File: src/rtl/lif_tdm_scheduler_if.sv
// Datapath link between the TDM scheduler (master) and the shared synapse+LIF datapath (slave).
// Signal suffixes are from the scheduler's point of view.
interface lif_tdm_scheduler_if #(
    parameter int IDX_W = 2,
    parameter int DW    = 8
);
    logic             dp_valid_o;
    logic             dp_ready_i;
    logic [IDX_W-1:0] dp_idx_o;
    logic [DW-1:0]    dp_current_o;
    logic [DW-1:0]    dp_state_o;
    logic             dp_done_i;
    logic [DW-1:0]    dp_state_i;
    logic             dp_spike_i;

    modport master (
        output dp_valid_o, dp_idx_o, dp_current_o, dp_state_o,
        input  dp_ready_i, dp_done_i, dp_state_i, dp_spike_i
    );

    modport slave (
        input  dp_valid_o, dp_idx_o, dp_current_o, dp_state_o,
        output dp_ready_i, dp_done_i, dp_state_i, dp_spike_i
    );
endinterface

File: src/rtl/lif_tdm_scheduler.sv
// Time-division scheduler sharing one synapse+LIF datapath across NUM_NEURONS virtual
// neurons: holds weights and membrane states, walks the neurons once per step, publishes spikes.
module lif_tdm_scheduler #(
    parameter int            NUM_NEURONS = 4,
    parameter int            IDX_W       = 2,
    parameter int            DW          = 8,
    parameter logic [DW-1:0] WEIGHT_INIT = DW'(2)
) (
    input  logic                   clk_i,
    input  logic                   rst_i,
    input  logic                   step_i,
    input  logic [DW-1:0]          data_i,
    input  logic                   cfg_we_i,
    input  logic [IDX_W-1:0]       cfg_idx_i,
    input  logic [DW-1:0]          cfg_weight_i,
    lif_tdm_scheduler_if.master    dp,
    output logic                   busy_o,
    output logic                   step_done_o,
    output logic [NUM_NEURONS-1:0] spikes_o,
    output logic [1:0]             err_o,
    output logic [2:0]             dbg_state_o
);
    typedef enum logic [2:0] {
        S_IDLE  = 3'd0,
        S_ISSUE = 3'd1,
        S_WAIT  = 3'd2,
        S_WRITE = 3'd3,
        S_DONE  = 3'd4
    } state_e;

    localparam logic [IDX_W-1:0] LAST = IDX_W'(NUM_NEURONS - 1);

    state_e                 state_q;
    logic [IDX_W-1:0]       idx_q;
    logic [DW-1:0]          data_q;
    logic [DW-1:0]          weight_q [NUM_NEURONS];
    logic [DW-1:0]          mem_q    [NUM_NEURONS];
    logic [NUM_NEURONS-1:0] acc_q;
    logic [NUM_NEURONS-1:0] acc_d;
    logic [NUM_NEURONS-1:0] spikes_q;
    logic [1:0]             err_q;
    logic                   valid_q;
    logic                   busy_q;
    logic                   done_q;
    logic [DW-1:0]          cap_state_q;
    logic                   cap_spike_q;
    logic [2*DW-1:0]        prod;

    // Handshake: a request transfers on the edge where dp_valid_o && dp_ready_i; idx, current
    // and state come straight from registers that do not change while the request is pending.
    assign prod            = {{DW{1'b0}}, data_q} * {{DW{1'b0}}, weight_q[idx_q]};
    assign dp.dp_valid_o   = valid_q;
    assign dp.dp_idx_o     = idx_q;
    assign dp.dp_current_o = (|prod[2*DW-1:DW]) ? {DW{1'b1}} : prod[DW-1:0];
    assign dp.dp_state_o   = mem_q[idx_q];

    assign busy_o      = busy_q;
    assign step_done_o = done_q;
    assign spikes_o    = spikes_q;
    assign err_o       = err_q;
    assign dbg_state_o = state_q;

    // Accumulator including the spike being written back, so the last neuron lands in spikes_o.
    always_comb begin
        acc_d        = acc_q;
        acc_d[idx_q] = cap_spike_q;
    end

    always_ff @(posedge clk_i) begin
        if (rst_i) begin
            state_q     <= S_IDLE;
            idx_q       <= '0;
            data_q      <= '0;
            acc_q       <= '0;
            spikes_q    <= '0;
            err_q       <= '0;
            valid_q     <= 1'b0;
            busy_q      <= 1'b0;
            done_q      <= 1'b0;
            cap_state_q <= '0;
            cap_spike_q <= 1'b0;
            for (int i = 0; i < NUM_NEURONS; i++) begin
                weight_q[i] <= WEIGHT_INIT;
                mem_q[i]    <= '0;
            end
        end else begin
            done_q <= 1'b0;
            if (busy_q && step_i) begin
                err_q[0] <= 1'b1;
            end
            if (busy_q && cfg_we_i) begin
                err_q[1] <= 1'b1;
            end
            // Weights only change while idle, so a step always sees one consistent set.
            if (!busy_q && cfg_we_i) begin
                weight_q[cfg_idx_i] <= cfg_weight_i;
            end

            case (state_q)
                S_IDLE: begin
                    if (step_i) begin
                        data_q  <= data_i;
                        idx_q   <= '0;
                        acc_q   <= '0;
                        valid_q <= 1'b1;
                        busy_q  <= 1'b1;
                        state_q <= S_ISSUE;
                    end
                end
                S_ISSUE: begin
                    if (dp.dp_ready_i) begin
                        valid_q <= 1'b0;
                        state_q <= S_WAIT;
                    end
                end
                S_WAIT: begin
                    if (dp.dp_done_i) begin
                        cap_state_q <= dp.dp_state_i;
                        cap_spike_q <= dp.dp_spike_i;
                        state_q     <= S_WRITE;
                    end
                end
                S_WRITE: begin
                    mem_q[idx_q] <= cap_state_q;
                    acc_q        <= acc_d;
                    if (idx_q == LAST) begin
                        spikes_q <= acc_d;
                        done_q   <= 1'b1;
                        state_q  <= S_DONE;
                    end else begin
                        idx_q   <= idx_q + IDX_W'(1);
                        valid_q <= 1'b1;
                        state_q <= S_ISSUE;
                    end
                end
                S_DONE: begin
                    busy_q  <= 1'b0;
                    state_q <= S_IDLE;
                end
                default: begin
                    valid_q <= 1'b0;
                    busy_q  <= 1'b0;
                    state_q <= S_IDLE;
                end
            endcase
        end
    end
endmodule
File: src/flat_wrapper.sv
// flat-port wrapper written by rule: the top's interface ports become plain ports
module lif_tdm_scheduler_flat 
#(
    parameter int            NUM_NEURONS = 4,
    parameter int            IDX_W       = 2,
    parameter int            DW          = 8,
    parameter logic [DW-1:0] WEIGHT_INIT = DW'(2)
)
  (clk_i, rst_i, step_i, data_i, cfg_we_i, cfg_idx_i, cfg_weight_i, busy_o, step_done_o, spikes_o, err_o, dbg_state_o, dp_dp_valid_o, dp_dp_idx_o, dp_dp_current_o, dp_dp_state_o, dp_dp_ready_i, dp_dp_done_i, dp_dp_state_i, dp_dp_spike_i);
  lif_tdm_scheduler_if #(.IDX_W(IDX_W), .DW(DW)) dp_i ();
  input  logic clk_i;
  input  logic rst_i;
  input  logic step_i;
  input  logic [DW-1:0] data_i;
  input  logic cfg_we_i;
  input  logic [IDX_W-1:0] cfg_idx_i;
  input  logic [DW-1:0] cfg_weight_i;
  output logic busy_o;
  output logic step_done_o;
  output logic [NUM_NEURONS-1:0] spikes_o;
  output logic [1:0] err_o;
  output logic [2:0] dbg_state_o;
  output wire logic [$bits(dp_i.dp_valid_o)-1:0] dp_dp_valid_o;
  output wire logic [$bits(dp_i.dp_idx_o)-1:0] dp_dp_idx_o;
  output wire logic [$bits(dp_i.dp_current_o)-1:0] dp_dp_current_o;
  output wire logic [$bits(dp_i.dp_state_o)-1:0] dp_dp_state_o;
  input wire logic [$bits(dp_i.dp_ready_i)-1:0] dp_dp_ready_i;
  input wire logic [$bits(dp_i.dp_done_i)-1:0] dp_dp_done_i;
  input wire logic [$bits(dp_i.dp_state_i)-1:0] dp_dp_state_i;
  input wire logic [$bits(dp_i.dp_spike_i)-1:0] dp_dp_spike_i;
  assign dp_dp_valid_o = dp_i.dp_valid_o;
  assign dp_dp_idx_o = dp_i.dp_idx_o;
  assign dp_dp_current_o = dp_i.dp_current_o;
  assign dp_dp_state_o = dp_i.dp_state_o;
  assign dp_i.dp_ready_i = dp_dp_ready_i;
  assign dp_i.dp_done_i = dp_dp_done_i;
  assign dp_i.dp_state_i = dp_dp_state_i;
  assign dp_i.dp_spike_i = dp_dp_spike_i;
  lif_tdm_scheduler #(.NUM_NEURONS(NUM_NEURONS), .IDX_W(IDX_W), .DW(DW), .WEIGHT_INIT(WEIGHT_INIT)) u_core (.clk_i(clk_i), .rst_i(rst_i), .step_i(step_i), .data_i(data_i), .cfg_we_i(cfg_we_i), .cfg_idx_i(cfg_idx_i), .cfg_weight_i(cfg_weight_i), .dp(dp_i), .busy_o(busy_o), .step_done_o(step_done_o), .spikes_o(spikes_o), .err_o(err_o), .dbg_state_o(dbg_state_o));
endmodule
File: config.mk
export PLATFORM = ihp-sg13g2
export DESIGN_NAME = lif_tdm_scheduler_flat
export DESIGN_NICKNAME = d
export VERILOG_FILES = /design/src/rtl/lif_tdm_scheduler_if.sv /design/src/rtl/lif_tdm_scheduler.sv /design/src/flat_wrapper.sv
export SDC_FILE = /design/constraint.sdc
export NUM_CORES = 1
export LEC_CHECK = 0
export BUFFER_PORTS_ARGS = -buffer_cell sg13g2_buf_4
export CAP_MARGIN = 10
export CORE_MARGIN = 25
export CORE_UTILIZATION = 45
export CTS_CLUSTER_SIZE = 4
export DETAILED_ROUTE_END_ITERATION = 7
export PLACE_DENSITY = 0.65
export SETUP_SLACK_MARGIN = 0.3
export SKIP_CTS_REPAIR_TIMING = 1
export SLEW_MARGIN = 20
export SYNTH_ARGS = -nofsm -noshare
export SYNTH_HDL_FRONTEND = slang
export SYNTH_SLANG_ARGS = --single-unit
export TNS_END_PERCENT = 5
File: constraint.sdc
create_clock -name clk_i -period 4 [get_ports clk_i]
set_input_delay 0.4 -clock clk_i [delete_from_list [all_inputs] [get_ports clk_i]]
set_output_delay 0.4 -clock clk_i [all_outputs]
set_load 0.05 [all_outputs]
File: ihp-sg13g2_excerpts/config.mk
# From ihp-sg13g2/config.mk (excerpt)
# A value set with ?= is a default, which the design's own settings replace.
export DONT_USE_CELLS += \
sg13g2_lgcp_1 \
sg13g2_sighold \
sg13g2_slgcp_1 \
sg13g2_dfrbp_2
export IO_PLACER_V ?= Metal2
export IO_PLACER_H ?= Metal3
export MIN_ROUTING_LAYER    ?= Metal2
export MAX_ROUTING_LAYER    ?= Metal5
File: ihp-sg13g2_excerpts/tech.lef
# From ihp-sg13g2/lef/sg13g2_tech.lef (excerpt)
LAYER Metal2
  TYPE ROUTING ;
  DIRECTION VERTICAL ;
  PITCH 0.48 ;
  WIDTH 0.20 ;
END Metal2
LAYER Metal3
  TYPE ROUTING ;
  DIRECTION HORIZONTAL ;
  PITCH 0.42 ;
  WIDTH 0.20 ;
END Metal3
LAYER Metal4
  TYPE ROUTING ;
  DIRECTION VERTICAL ;
  PITCH 0.48 ;
  WIDTH 0.20 ;
END Metal4
LAYER Metal5
  TYPE ROUTING ;
  DIRECTION HORIZONTAL ;
  PITCH 0.42 ;
  WIDTH 0.20 ;
END Metal5
# From ihp-sg13g2/lef/sg13g2_stdcell.lef (excerpt)
SITE CoreSite
  CLASS CORE ;
  SIZE 0.48 BY 3.78 ;
END CoreSite
File: ihp-sg13g2_excerpts/setRC.tcl
# From ihp-sg13g2/setRC.tcl (excerpt)
# kohm/um and pF/um, for estimates until the routed wires are extracted.
set_layer_rc -layer Metal2 -resistance 2.53519E-03 -capacitance 1.69121E-04
set_layer_rc -layer Metal3 -resistance 1.54329E-03 -capacitance 1.82832E-04
set_layer_rc -layer Metal4 -resistance 6.31424E-04 -capacitance 1.66454E-04
set_layer_rc -layer Metal5 -resistance 6.84051E-04 -capacitance 8.57431E-05
set_wire_rc -signal -resistance 2.07259E-03 -capacitance 1.73072E-04
set_wire_rc -clock -resistance 2.48603E-03 -capacitance 1.44812E-04
File: ihp-sg13g2_excerpts/cells.lib
/* An excerpt, not the whole library; the values are those that the flow read. Cells: for some kinds
   of gate, the type with the most instances after synthesis of the first run. It also covers part
   of the worst setup path after synthesis of the first run. Some of that path's arcs have their
   delay table, in full. Where several tables fit an arc's edges, the slowest sets its delay; tables
   that set no delay on this path are left out. The other tables are samples, cut to their first
   index points. Other cells, attributes and tables are omitted. */
/* ihp-sg13g2/lib/sg13g2_stdcell_typ_1p20V_25C.lib */
library (sg13g2_stdcell_typ_1p20V_25C) {
  delay_model : table_lookup;
  capacitive_load_unit (1,pf);
  leakage_power_unit : "1pW";
  time_unit : "1ns";
  voltage_unit : "1V";
  nom_temperature : 25;
  nom_voltage : 1.2;
  operating_conditions (sg13g2_stdcell_typ_1p20V_25C) {
    process : 1;
    temperature : 25;
    voltage : 1.2;
  }
  power_lut_template (POWER_7x7ds1) {
    variable_1 : input_transition_time;
    variable_2 : total_output_net_capacitance;
  }
  lu_table_template (TIMING_DELAY_7x7ds1) {
    variable_1 : input_net_transition;
    variable_2 : total_output_net_capacitance;
  }
  power_lut_template (passive_POWER_7x1ds1) {
    variable_1 : input_transition_time;
  }
  cell (sg13g2_a221oi_1) {
    area : 14.5152;
    pin (Y) {
      direction : "output";
      function : "!((A1*A2)+(B1*B2)+C1)";
      max_capacitance : 0.3;
      timing () {
        related_pin : "B1";
        timing_sense : negative_unate;
        timing_type : combinational;
        when : "(A1 * !A2 * B2 * !C1)";
        cell_rise (TIMING_DELAY_7x7ds1) {
          index_1 ("0.0186, 0.0966, 0.174, 0.3294, 0.6408, 1.263, 2.5074");
          index_2 ("0.001, 0.0234, 0.039, 0.0648, 0.108, 0.18, 0.3");
          values ( \
            "0.0954356, 0.296232, 0.433787, 0.660945, 1.04095, 1.67418, 2.72955", \
            "0.122105, 0.32595, 0.464102, 0.691878, 1.0722, 1.70558, 2.76193", \
            "0.141586, 0.351917, 0.490416, 0.718543, 1.0994, 1.73289, 2.78956", \
            "0.169938, 0.40228, 0.54362, 0.772564, 1.15366, 1.78748, 2.84372", \
            "0.207464, 0.48954, 0.64349, 0.881386, 1.26593, 1.90095, 2.95675", \
            "0.254606, 0.618826, 0.801697, 1.06937, 1.4767, 2.12261, 3.17955", \
            "0.323366, 0.80188, 1.03714, 1.36095, 1.83484, 2.5348, 3.6255" \
          );
        }
      }
    }
    pin (A1) {
      direction : "input";
      capacitance : 0.00296655;
      rise_capacitance : 0.00294125;
      fall_capacitance : 0.00299185;
    }
    pin (A2) {
      direction : "input";
      capacitance : 0.00300247;
      rise_capacitance : 0.00305076;
      fall_capacitance : 0.00295419;
    }
    pin (B1) {
      direction : "input";
      capacitance : 0.00292453;
      rise_capacitance : 0.00291621;
      fall_capacitance : 0.00293285;
    }
    pin (B2) {
      direction : "input";
      capacitance : 0.00302059;
      rise_capacitance : 0.00308525;
      fall_capacitance : 0.00295594;
    }
    pin (C1) {
      direction : "input";
      capacitance : 0.0028559;
      rise_capacitance : 0.00293337;
      fall_capacitance : 0.00277843;
    }
  }
  cell (sg13g2_buf_4) {
    area : 14.5152;
    pin (X) {
      direction : "output";
      function : "A";
      max_capacitance : 1.2;
      timing () {
        related_pin : "A";
        timing_sense : positive_unate;
        timing_type : combinational;
        cell_rise (TIMING_DELAY_7x7ds1) {
          index_1 ("0.0186, 0.0966, 0.174, 0.3294, 0.6408, 1.263, 2.5074");
          index_2 ("0.001, 0.0936, 0.156, 0.2592, 0.432, 0.72, 1.2");
          values ( \
            "0.0708627, 0.146472, 0.190494, 0.262318, 0.382614, 0.582578, 0.915767", \
            "0.112562, 0.189354, 0.233147, 0.305124, 0.425221, 0.625319, 0.958699", \
            "0.142069, 0.221334, 0.264958, 0.336668, 0.456993, 0.657009, 0.989728", \
            "0.186016, 0.270647, 0.313167, 0.384914, 0.504516, 0.704125, 1.03711", \
            "0.250398, 0.343617, 0.387176, 0.458528, 0.576566, 0.774763, 1.10751", \
            "0.343592, 0.452729, 0.497676, 0.567669, 0.685707, 0.882699, 1.21466", \
            "0.476174, 0.609273, 0.659483, 0.731131, 0.84833, 1.04444, 1.3752" \
          );
        }
      }
    }
    pin (A) {
      direction : "input";
      capacitance : 0.00370215;
      rise_capacitance : 0.0038592;
      fall_capacitance : 0.00354511;
    }
  }
  cell (sg13g2_dfrbpq_1) {
    area : 48.9888;
    cell_leakage_power : 510.516;
    pin (Q) {
      direction : "output";
      function : "IQ";
      max_capacitance : 0.3;
    }
    pin (CLK) {
      direction : "input";
      capacitance : 0.00276968;
      rise_capacitance : 0.00296935;
      fall_capacitance : 0.00253673;
      internal_power () {
        rise_power (passive_POWER_7x1ds1) {
          index_1 ("0.0186, 0.0966, 0.174");
          values ( \
            "0.0110468, 0.0106605, 0.0106869" \
          );
        }
      }
    }
    pin (D) {
      direction : "input";
      capacitance : 0.00141962;
      rise_capacitance : 0.00140953;
      fall_capacitance : 0.00142972;
    }
    pin (RESET_B) {
      direction : "input";
      capacitance : 0.00508666;
      rise_capacitance : 0.00509659;
      fall_capacitance : 0.00507838;
    }
    ff (IQ,IQN) {
      clear : "RESET_B'";
      clocked_on : "CLK";
      next_state : "D";
    }
  }
  cell (sg13g2_nand2_1) {
    area : 7.2576;
    cell_leakage_power : 81.2456;
    pin (Y) {
      direction : "output";
      function : "!(A*B)";
      max_capacitance : 0.3;
      timing () {
        related_pin : "A";
        timing_sense : negative_unate;
        timing_type : combinational;
        cell_fall (TIMING_DELAY_7x7ds1) {
          index_1 ("0.0186, 0.0966, 0.174, 0.3294, 0.6408, 1.263, 2.5074");
          index_2 ("0.001, 0.0234, 0.039, 0.0648, 0.108, 0.18, 0.3");
          values ( \
            "0.0301493, 0.124142, 0.187883, 0.29313, 0.469409, 0.762919, 1.25192", \
            "0.0529312, 0.165599, 0.230177, 0.335584, 0.511926, 0.805905, 1.2946", \
            "0.0657727, 0.201198, 0.27019, 0.377409, 0.55381, 0.84744, 1.33675", \
            "0.083334, 0.257155, 0.338092, 0.455491, 0.636576, 0.930417, 1.41947", \
            "0.108238, 0.339725, 0.442995, 0.58445, 0.789091, 1.09727, 1.58804", \
            "0.142924, 0.458353, 0.594399, 0.778627, 1.03151, 1.38982, 1.91688", \
            "0.191579, 0.617376, 0.80621, 1.05328, 1.38733, 1.84044, 2.47157" \
          );
        }
      }
      internal_power () {
        related_pin : "B";
        rise_power (POWER_7x7ds1) {
          index_1 ("0.0186, 0.0966, 0.174");
          index_2 ("0.001, 0.0234, 0.039");
          values ( \
            "0.00191815, 0.00206323, 0.00203896", \
            "0.00176814, 0.00192937, 0.00193448", \
            "0.00188254, 0.00186873, 0.00190522" \
          );
        }
      }
    }
    pin (A) {
      direction : "input";
      capacitance : 0.00288593;
      rise_capacitance : 0.00292764;
      fall_capacitance : 0.00284422;
    }
    pin (B) {
      direction : "input";
      capacitance : 0.00297812;
      rise_capacitance : 0.00309603;
      fall_capacitance : 0.0028602;
    }
  }
  cell (sg13g2_o21ai_1) {
    area : 9.072;
    cell_leakage_power : 126.64;
    pin (Y) {
      direction : "output";
      function : "!((A1+A2)*B1)";
      max_capacitance : 0.3;
    }
    pin (A1) {
      direction : "input";
      capacitance : 0.00337155;
      rise_capacitance : 0.00346418;
      fall_capacitance : 0.00327892;
    }
    pin (A2) {
      direction : "input";
      capacitance : 0.0033406;
      rise_capacitance : 0.00352754;
      fall_capacitance : 0.00315366;
    }
    pin (B1) {
      direction : "input";
      capacitance : 0.00320963;
      rise_capacitance : 0.00329962;
      fall_capacitance : 0.00311964;
    }
  }
}
# Use of the excerpt's cells after synthesis of the first run
# synth_cells_by_type
cell_type	n	total_area_um2
nand2_1	197	1429.7
dfrbpq_1	100	4898.9
o21ai_1	82	743.9
a221oi_1	9	130.6
buf_4	6	87.1
types not in the excerpt (34)	444	5057.8
all cells	838	12348.0

# Worst setup path after synthesis of the first run, arc by arc
# No wires, ideal clock.
# synth_launch
path_kind	flip-flop to output port
launch_clk_at_ns	0.0000
# synth_arcs
cell_type	arc	edge_in_out	input_slew_ns	fanout	load_cap_pF	cell_delay_ns
dfrbpq_1	CLK -> Q	rise -> rise	0.0000	1	0.0173	0.1948
buf_16	A -> X	rise -> rise	0.0798	10	0.0496	0.0953
buf_4	A -> X	rise -> rise	0.0289	10	0.0484	0.1152
buf_2	A -> X	rise -> rise	0.0644	10	0.0508	0.1544
mux2_1	S -> X	rise -> fall	0.1124	2	0.0061	0.1913
a22oi_1	A2 -> Y	fall -> rise	0.0442	4	0.0151	0.1544
inv_1	A -> Y	rise -> fall	0.1657	1	0.0029	0.0578
a221oi_1	B1 -> Y	fall -> rise	0.0410	1	0.0029	0.1203
nand3_1	A -> Y	rise -> fall	0.1078	1	0.0030	0.0853
nor4_1	B -> Y	fall -> rise	0.0651	1	0.0031	0.1514
nand4_1	C -> Y	rise -> fall	0.1188	1	0.0030	0.1266
nor4_1	B -> Y	fall -> rise	0.0922	1	0.0031	0.1598
nand4_1	B -> Y	rise -> fall	0.1180	2	0.0083	0.1634
nor3_2	A -> Y	fall -> rise	0.1353	7	0.0212	0.1954
nand2_1	A -> Y	rise -> fall	0.1713	1	0.0500	0.3145
# synth_path_end
arrival_time_ns	2.2799
required_ns	3.6000
path_slack_ns	1.3201

==> results.ini, run 1 <==
[logic_synthesis]
synth-seq-area-share_pct=39.7
ys_seq_elements=100
synthSimpleGateAreaFrac_pct=25.3
synthFlopType=dfrbpq_1
synth.yosys.warnings=1
synth_xor_xnor_area_share_pct=7.29
postSynthAreaPerCell_um2=14.7
synth.lib_cells_used.distinct=39
synth_comb_area_leader=simple AND/OR/NAND/NOR gates
synth_cells=838
synthesis.area_um2=12300
synth_compound_gate_area_share_pct=14.5
post_synth_mux_area_share_pct=7.46

[global_route]
globalRouteTotalUtil_pct=6.96
overflow=0
grt_pass1_wl_um=37700
grt_antenna_before_repair=0
largest_net_degree_at_the_start_of_global_routing=17
via_count_of_the_first_global_routing_pass=6010

[setup_path]
cells_traversed_along_the_worst_timing_path=buf_4 -> mux4_1 -> buf_1 -> nand2_1 -> xnor2_1 -> xnor2_1 -> a21oi_1 -> nor4_1 -> nand4_1 -> nor4_1 -> nand4_1 -> nor3_2 -> nand2b_1 -> buf_4
max_stage_delay_ns=0.31
worst_ep_arrival_time_ns=2.97
cp.buffers_inverters=3
timing.critical_path.to_type=primary output
crit_slowest_cell=mux4_1
critical_path.startpoint_type=flop
crit_family=simple AND/OR/NAND/NOR gates
worstSetupPathType=reg -> out
timing.critical_path.depth=14
r2r_cells=6
crit_required_ns=3.60
crit_path_max_fanout=8

[clock_tree]
clock_tree.root_cell=buf_8
worst_setup_hold_path_clk_slew_ns=0.03
clock_tree_from_tritoncts=built
cts_made_buffers=17
numClockSinks=100
h-tree-depth=4
clk-insertion-delay-late_ns=0.30
cts_buffer_depth=2

[placement]
placed_cells_incl_taps=995
gp_routability_congestion=0.486
placement.cell_area_um2=13800
port_buffers=62
place.detailed.hpwl_um=19100

[die]
start_util_pct=46.0
chipWidth_um=216
pin_count=63
core_um2=26800
die_y_um=216
tap_cells=0
dieArea_um2=46500
total_number_of_placement_rows=43

[sta]
hold_viol=0
fin_hold_ws_ns=0.270
setup_repair_after_global_routing_missed_its_margin=false
max_clock_freq_mhz=297
timing_worst_slew_pin_value_ns=0.447
min_period_over_period_pct=84.2
max-slew-margin-rel_pct=82.2
setup_viol=0
number_of_max_fanout_violations_in_the_final_report=1
fin_skew_ns=0.00450
min_period_ns=3.37
slew_violations=0
finalSetupTns_ns=0

[drt]
dr_pass1_iterations=4
via_per_inst=5.71
detail_route.wl_per_cell_um=22.9
route.antenna.remaining_nets=0
routed-via-count=5878
drc_violation_count_after_routing=0
routed_wirelength_um=23500
dr.first_iter.drc_count=229

[outcome]
violations_in_the_final_reports=max-fanout violations
status=complete, but fails checks

[power_and_ir_drop]
power.density_nw_per_um2=174
power.leakage_nw=824
vdd.ir_drop.worst_mv=3.84

[layout]
final_area_um2=14600
n_antenna_cell=0
nNetsFinal=1052
final_cell_mix=nand2_1 (197), tiehi (100), dfrbpq_1 (99)
area_growth_pct=18.6
final.fill_count=1578
finish.utilization_pct=54.5
fin_cells=1029
layout.cells.most_common=nand2_1
layout-drive-gt1-share_pct=8.94

[worst_hold_path]
worst_hold_path_class=in -> reg
holdPathStages=3

[flow_run]
max_cap_violations=0

[per-layer routing]
layer	track usage, %	up-vias	wire (µm)
Metal1	-	3203	-
Metal2	18.0	2585	13200
Metal3	10.4	90	9630
Metal4	0.279	0	739
Metal5	0	-	0
[final timing paths]
| kind | startpoint | end | slack [ns] |
|---|---|---|---|
| setup reg to reg | u_core.busy_o$_SDFFE_PP0P_ | u_core.weight_q[0][2]$_SDFFCE_PN0P_ | 2.54 |
| hold reg to reg | u_core.err_o[0]$_SDFFE_PP0P_ | u_core.err_o[0]$_SDFFE_PP0P_ | 0.29 |
| setup / recovery | flop | dp_dp_current_o[2] | 0.63 |
| hold / removal | cfg_weight_i[3] | u_core.weight_q[2][3]$_SDFFCE_PN0P_ | 0.27 |
[synth_stat cells (all sizes together) (10+ instances only)]
master | n | area (µm²)
nor3 | 14 | 134
a21oi | 66 | 604
mux2 | 17 | 312
dfrbpq | 100 | 4900
o21ai | 82 | 744
xor2 | 10 | 145
and2 | 20 | 181
xnor2 | 52 | 755
inv | 13 | 70.8
nand2b | 58 | 526
a22oi | 21 | 228
buf | 64 | 633
nor2 | 39 | 287
nand2 | 198 | 1440
mux4 | 16 | 610
[state kept, by name (all words and copies together), names as in the netlist, named ones only]
| signal | flops |
|---|---|
| u_core.mem_q | 32 |
| u_core.dp.dp_valid_o | 1 |
| u_core.busy_o | 1 |
| u_core.cap_state_q | 8 |
| u_core.acc_q | 3 |
| u_core.weight_q | 32 |
| u_core.spikes_o | 4 |
| u_core.step_done_o | 1 |
| u_core.dbg_state_o | 3 |
| u_core.data_q | 8 |
| u_core.dp.dp_idx_o | 2 |
| u_core.cap_spike_q | 1 |
| u_core.err_o | 2 |
[through the flow]
stage / total power [mW] / worst slack (ns)
2_1_floorplan: 1.57 / 1.32
3_3_place_gp: 1.65 / 0.905
3_5_place_dp: 1.65 / 0.784
4_1_cts: 2.57 / 0.450
5_1_grt: 2.63 / 0.307
6_report: 2.55 / 0.634
[cells by family (layout without fill, tap and decap cells)]
kind of cell | count (synthesis) | after routing
other cells | 1 | 100
xor+xnor | 62 | 62
mux | 33 | 33
simple gates | 380 | 380
flops | 100 | 100
buf+inv | 77 | 169
compound gates | 185 | 185
[power breakdown]
group	internal (mW)	total [mW]	switching (mW)
Sequential	1.38	1.39	0.0144
Clock	0.607	0.907	0.299
Combinational	0.102	0.249	0.147
Total	2.09	2.55	0.461
[worst min-delay path: stages]
cell and delay [ns]:
buf_4 0.07, nand2_1 0.03, o21ai_1 0.04
[cell type report]
type | count | area (µm²) | share of cell area [%]
multi-input cells | 660 | 6740 | 46.0
flip-flops and latches | 100 | 4900 | 33.5
repair buffers | 127 | 1390 | 9.49
clock buffers | 17 | 749 | 5.12
tie cells | 100 | 726 | 4.96
inverters | 13 | 70.8 | 0.483
clock inverters | 12 | 65.3 | 0.446
No activity file was read; power rests on OpenSTA's default activity.
==> run 2: changes to the inputs <==
--- a/config.mk
+++ b/config.mk
@@ -11,7 +11,7 @@
 export CORE_UTILIZATION = 45
 export CTS_CLUSTER_SIZE = 4
 export DETAILED_ROUTE_END_ITERATION = 7
-export PLACE_DENSITY = 0.65
+export PLACE_DENSITY = 0.67
 export SETUP_SLACK_MARGIN = 0.3
 export SKIP_CTS_REPAIR_TIMING = 1
 export SLEW_MARGIN = 20
==> constraint.sdc (replaced) <==
create_clock -name clk_i -period 2.7 [get_ports clk_i]
set_input_delay 0.27 -clock clk_i [delete_from_list [all_inputs] [get_ports clk_i]]
set_output_delay 0.27 -clock clk_i [all_outputs]
set_load 0.05 [all_outputs]
==> results.ini, run 2 (synthesis results as in run 1) <==
[placement]
dp_worst_setup_slack_ns=-0.0616  ; was 0.784 ns
place.detailed.hpwl_um=19100  ; about the same
port_buffers=62  ; unchanged
placed_cells_incl_taps=1021  ; was 995
gp_routability_congestion=0.493  ; was 0.486

[clock_tree]
h-tree-depth=4  ; unchanged
clk-insertion-delay-late_ns=0.30  ; about the same
numClockSinks=100  ; unchanged
clock_tree.root_cell=buf_8  ; unchanged
worst_setup_hold_path_clk_slew_ns=0.03  ; about the same
clock_tree_from_tritoncts=built  ; unchanged
cts_buffer_depth=2  ; unchanged
cts_made_buffers=17  ; unchanged

[power_and_ir_drop]
vdd.ir_drop.worst_mv=12.3  ; was 3.84 mV
share_clk_of_total_power_pct=35.5  ; was 35.6%
power_report.internal_total_mw=3.11  ; was 2.09 mW
combPwrFrac_pct=10.2  ; was 9.8%
power.sequential.fraction_pct=54.2  ; was 54.6%
switchingPower_uw=696  ; was 461 µW
power.leakage_nw=809  ; was 824 nW
power.density_nw_per_um2=253  ; was 174 nW/µm²
power.share.switching_pct=18.3  ; was 18.1%
fin_total_pwr_mw=3.80  ; was 2.55 mW

[layout]
fin_cells=1074  ; was 1029
finish.utilization_pct=56.1  ; was 54.5%
final_cell_mix=nand2_1 (191), tiehi (100), dfrbpq_1 (98)  ; was nand2_1 (197), tiehi (100), dfrbpq_1 (99)
layout.cells.most_common=nand2_1  ; unchanged
n_antenna_cell=0  ; unchanged
area_growth_pct=21.9  ; was 18.6%
layout-drive-gt1-share_pct=10.4  ; was 8.94%
nNetsFinal=1097  ; was 1052
biggestRegsByFlops=u_core.mem_q: 32 flops, u_core.weight_q: 32 flops  ; unchanged

[setup_path]
max_stage_delay_ns=0.27  ; was 0.31 ns
critical_path.startpoint_type=flop  ; unchanged
cp.buffers_inverters=5  ; was 3
worst_ep_arrival_time_ns=2.65  ; was 2.97 ns
cells_traversed_along_the_worst_timing_path=buf_8 -> mux4_1 -> buf_1 -> nand2_1 -> xnor2_1 -> xnor2_1 -> buf_1 -> a221oi_1 -> xnor2_1 -> nand4_1 -> a221oi_1 -> nor3_2 -> buf_8 -> o21ai_1 -> buf_4  ; was buf_4 -> mux4_1 -> buf_1 -> nand2_1 -> xnor2_1 -> xnor2_1 -> a21oi_1 -> nor4_1 -> nand4_1 -> nor4_1 -> nand4_1 -> nor3_2 -> nand2b_1 -> buf_4
worstSetupPathType=reg -> out  ; unchanged
critical-path-top-cell-by-count=xnor2_1
crit_path_max_fanout=8  ; unchanged
crit_required_ns=2.43  ; was 3.60 ns
timing.critical_path.to_type=primary output  ; unchanged
crit_slowest_cell=mux4_1  ; unchanged
crit_family=buffers and inverters  ; was simple AND/OR/NAND/NOR gates

[die]
pin_count=63  ; unchanged
tap_cells=0  ; unchanged
chipWidth_um=216  ; unchanged
die_y_um=216  ; unchanged
core_um2=26800  ; unchanged
dieArea_um2=46500  ; unchanged
start_util_pct=46.0  ; unchanged
total_number_of_placement_rows=43  ; unchanged

[drt]
dr_pass1_iterations=4  ; unchanged
wl_metal4_um=499  ; was 739 µm
routed-via-count=6027  ; was 5878
detail_route.wl_per_cell_um=22.6  ; was 22.9 µm
route.antenna.remaining_nets=0  ; unchanged
metal3_wirelength_um=11000  ; was 9630 µm
via_per_inst=5.61  ; was 5.71
routed_wirelength_um=24300  ; was 23500 µm
routedLengthmetal2_um=12800  ; was 13200 µm
drc_violation_count_after_routing=0  ; unchanged
dr.first_iter.drc_count=311  ; was 229

[global_route]
largest_net_degree_at_the_start_of_global_routing=17  ; unchanged
via_count_of_the_first_global_routing_pass=6190  ; was 6010
overflow=0  ; unchanged
globalRouteTotalUtil_pct=6.94  ; was 6.96%
grt_antenna_before_repair=0  ; unchanged
grt_pass1_wl_um=37900  ; was 37700 µm

[outcome]
violations_in_the_final_reports=max-fanout violations, negative setup slack  ; was max-fanout violations
status=complete, but fails checks  ; unchanged

[flow_run]
max_cap_violations=0  ; unchanged

[sta]
max_clock_freq_mhz=342
max-slew-margin-rel_pct=77.8  ; was 82.2%
slew_violations=0  ; unchanged
fin_hold_ws_ns=0.139  ; was 0.270 ns
hold_viol=0  ; unchanged
fin_skew_ns=0.0127  ; was 0.00450 ns
fin_worst_setup_slack_ns=-0.221  ; was 0.634 ns
number_of_max_fanout_violations_in_the_final_report=1  ; unchanged
timing_worst_slew_pin_value_ns=0.556  ; was 0.447 ns
min_period_over_period_pct=108
setup_repair_after_global_routing_missed_its_margin=true  ; was false
setup_viol=8  ; was 0
min_period_ns=2.92

[worst_hold_path]
worst_hold_path_class=in -> reg  ; unchanged

-- run 2: final cells by class --
class / count / area [µm²]
multi-input combinational: 660 / 6780
inverter: 13 / 70.8
clock buffer: 17 / 749
fill: 1518 / 11800
timing repair buffer: 172 / 1760
sequential: 100 / 4900
tie: 100 / 726
clock inverter: 12 / 65.3
-- run 2: final timing paths --
kind	from	to	slack (ns)	cells after the start
max	flop	dp_dp_current_o[0]	-0.22	15
min	dp_dp_state_i[4]	u_core.cap_state_q[4]$_SDFFE_PP0P_	0.14	3
max reg2reg	u_core.dbg_state_o[0]$_SDFFE_PP0P_	u_core.mem_q[0][4]$_SDFFCE_PN0P_	1.30	8
min reg2reg	u_core.err_o[1]$_SDFFE_PP0P_	u_core.err_o[1]$_SDFFE_PP0P_	0.29	2
-- run 2: worst reg2reg max path: cells and delay by family, from the launching register on --
kind	cells	stage delay (ns)
flops	1	0.19
simple gates	5	0.70
buf+inv	2	0.35
compound gates	1	0.04
-- run 2: routing by layer --
| layer | global-route usage, % | vias up | share of wire [%] |
|---|---|---|---|
| Metal2 | 16.4 | 2667 | 53 |
| Metal5 | 0 | - | 0 |
| Metal4 | 0 | 0 | 2.1 |
| Metal1 | - | 3290 | - |
| Metal3 | 11.8 | 70 | 45 |
-- run 2: power groups by stage --
stage | Clock [mW] | Sequential [mW] | Combinational (mW)
6_report | 1.35 | 2.06 | 0.389
5_1_grt | 1.43 | 2.07 | 0.426
4_1_cts | 1.37 | 2.06 | 0.377
3_5_place_dp | 0 | 2.08 | 0.375
3_3_place_gp | 0 | 2.08 | 0.372
2_1_floorplan | 0 | 2.08 | 0.247
-- run 2: metrics by stage --
stage | area (µm²) | setup TNS (ns)
floorplan | 13100 | 0
global placement | 14000 | 0
detailed placement | 14000 | -0.213
CTS | 14800 | -2.56
global route | 15100 | -3.04
finish | 15100 | -1.33
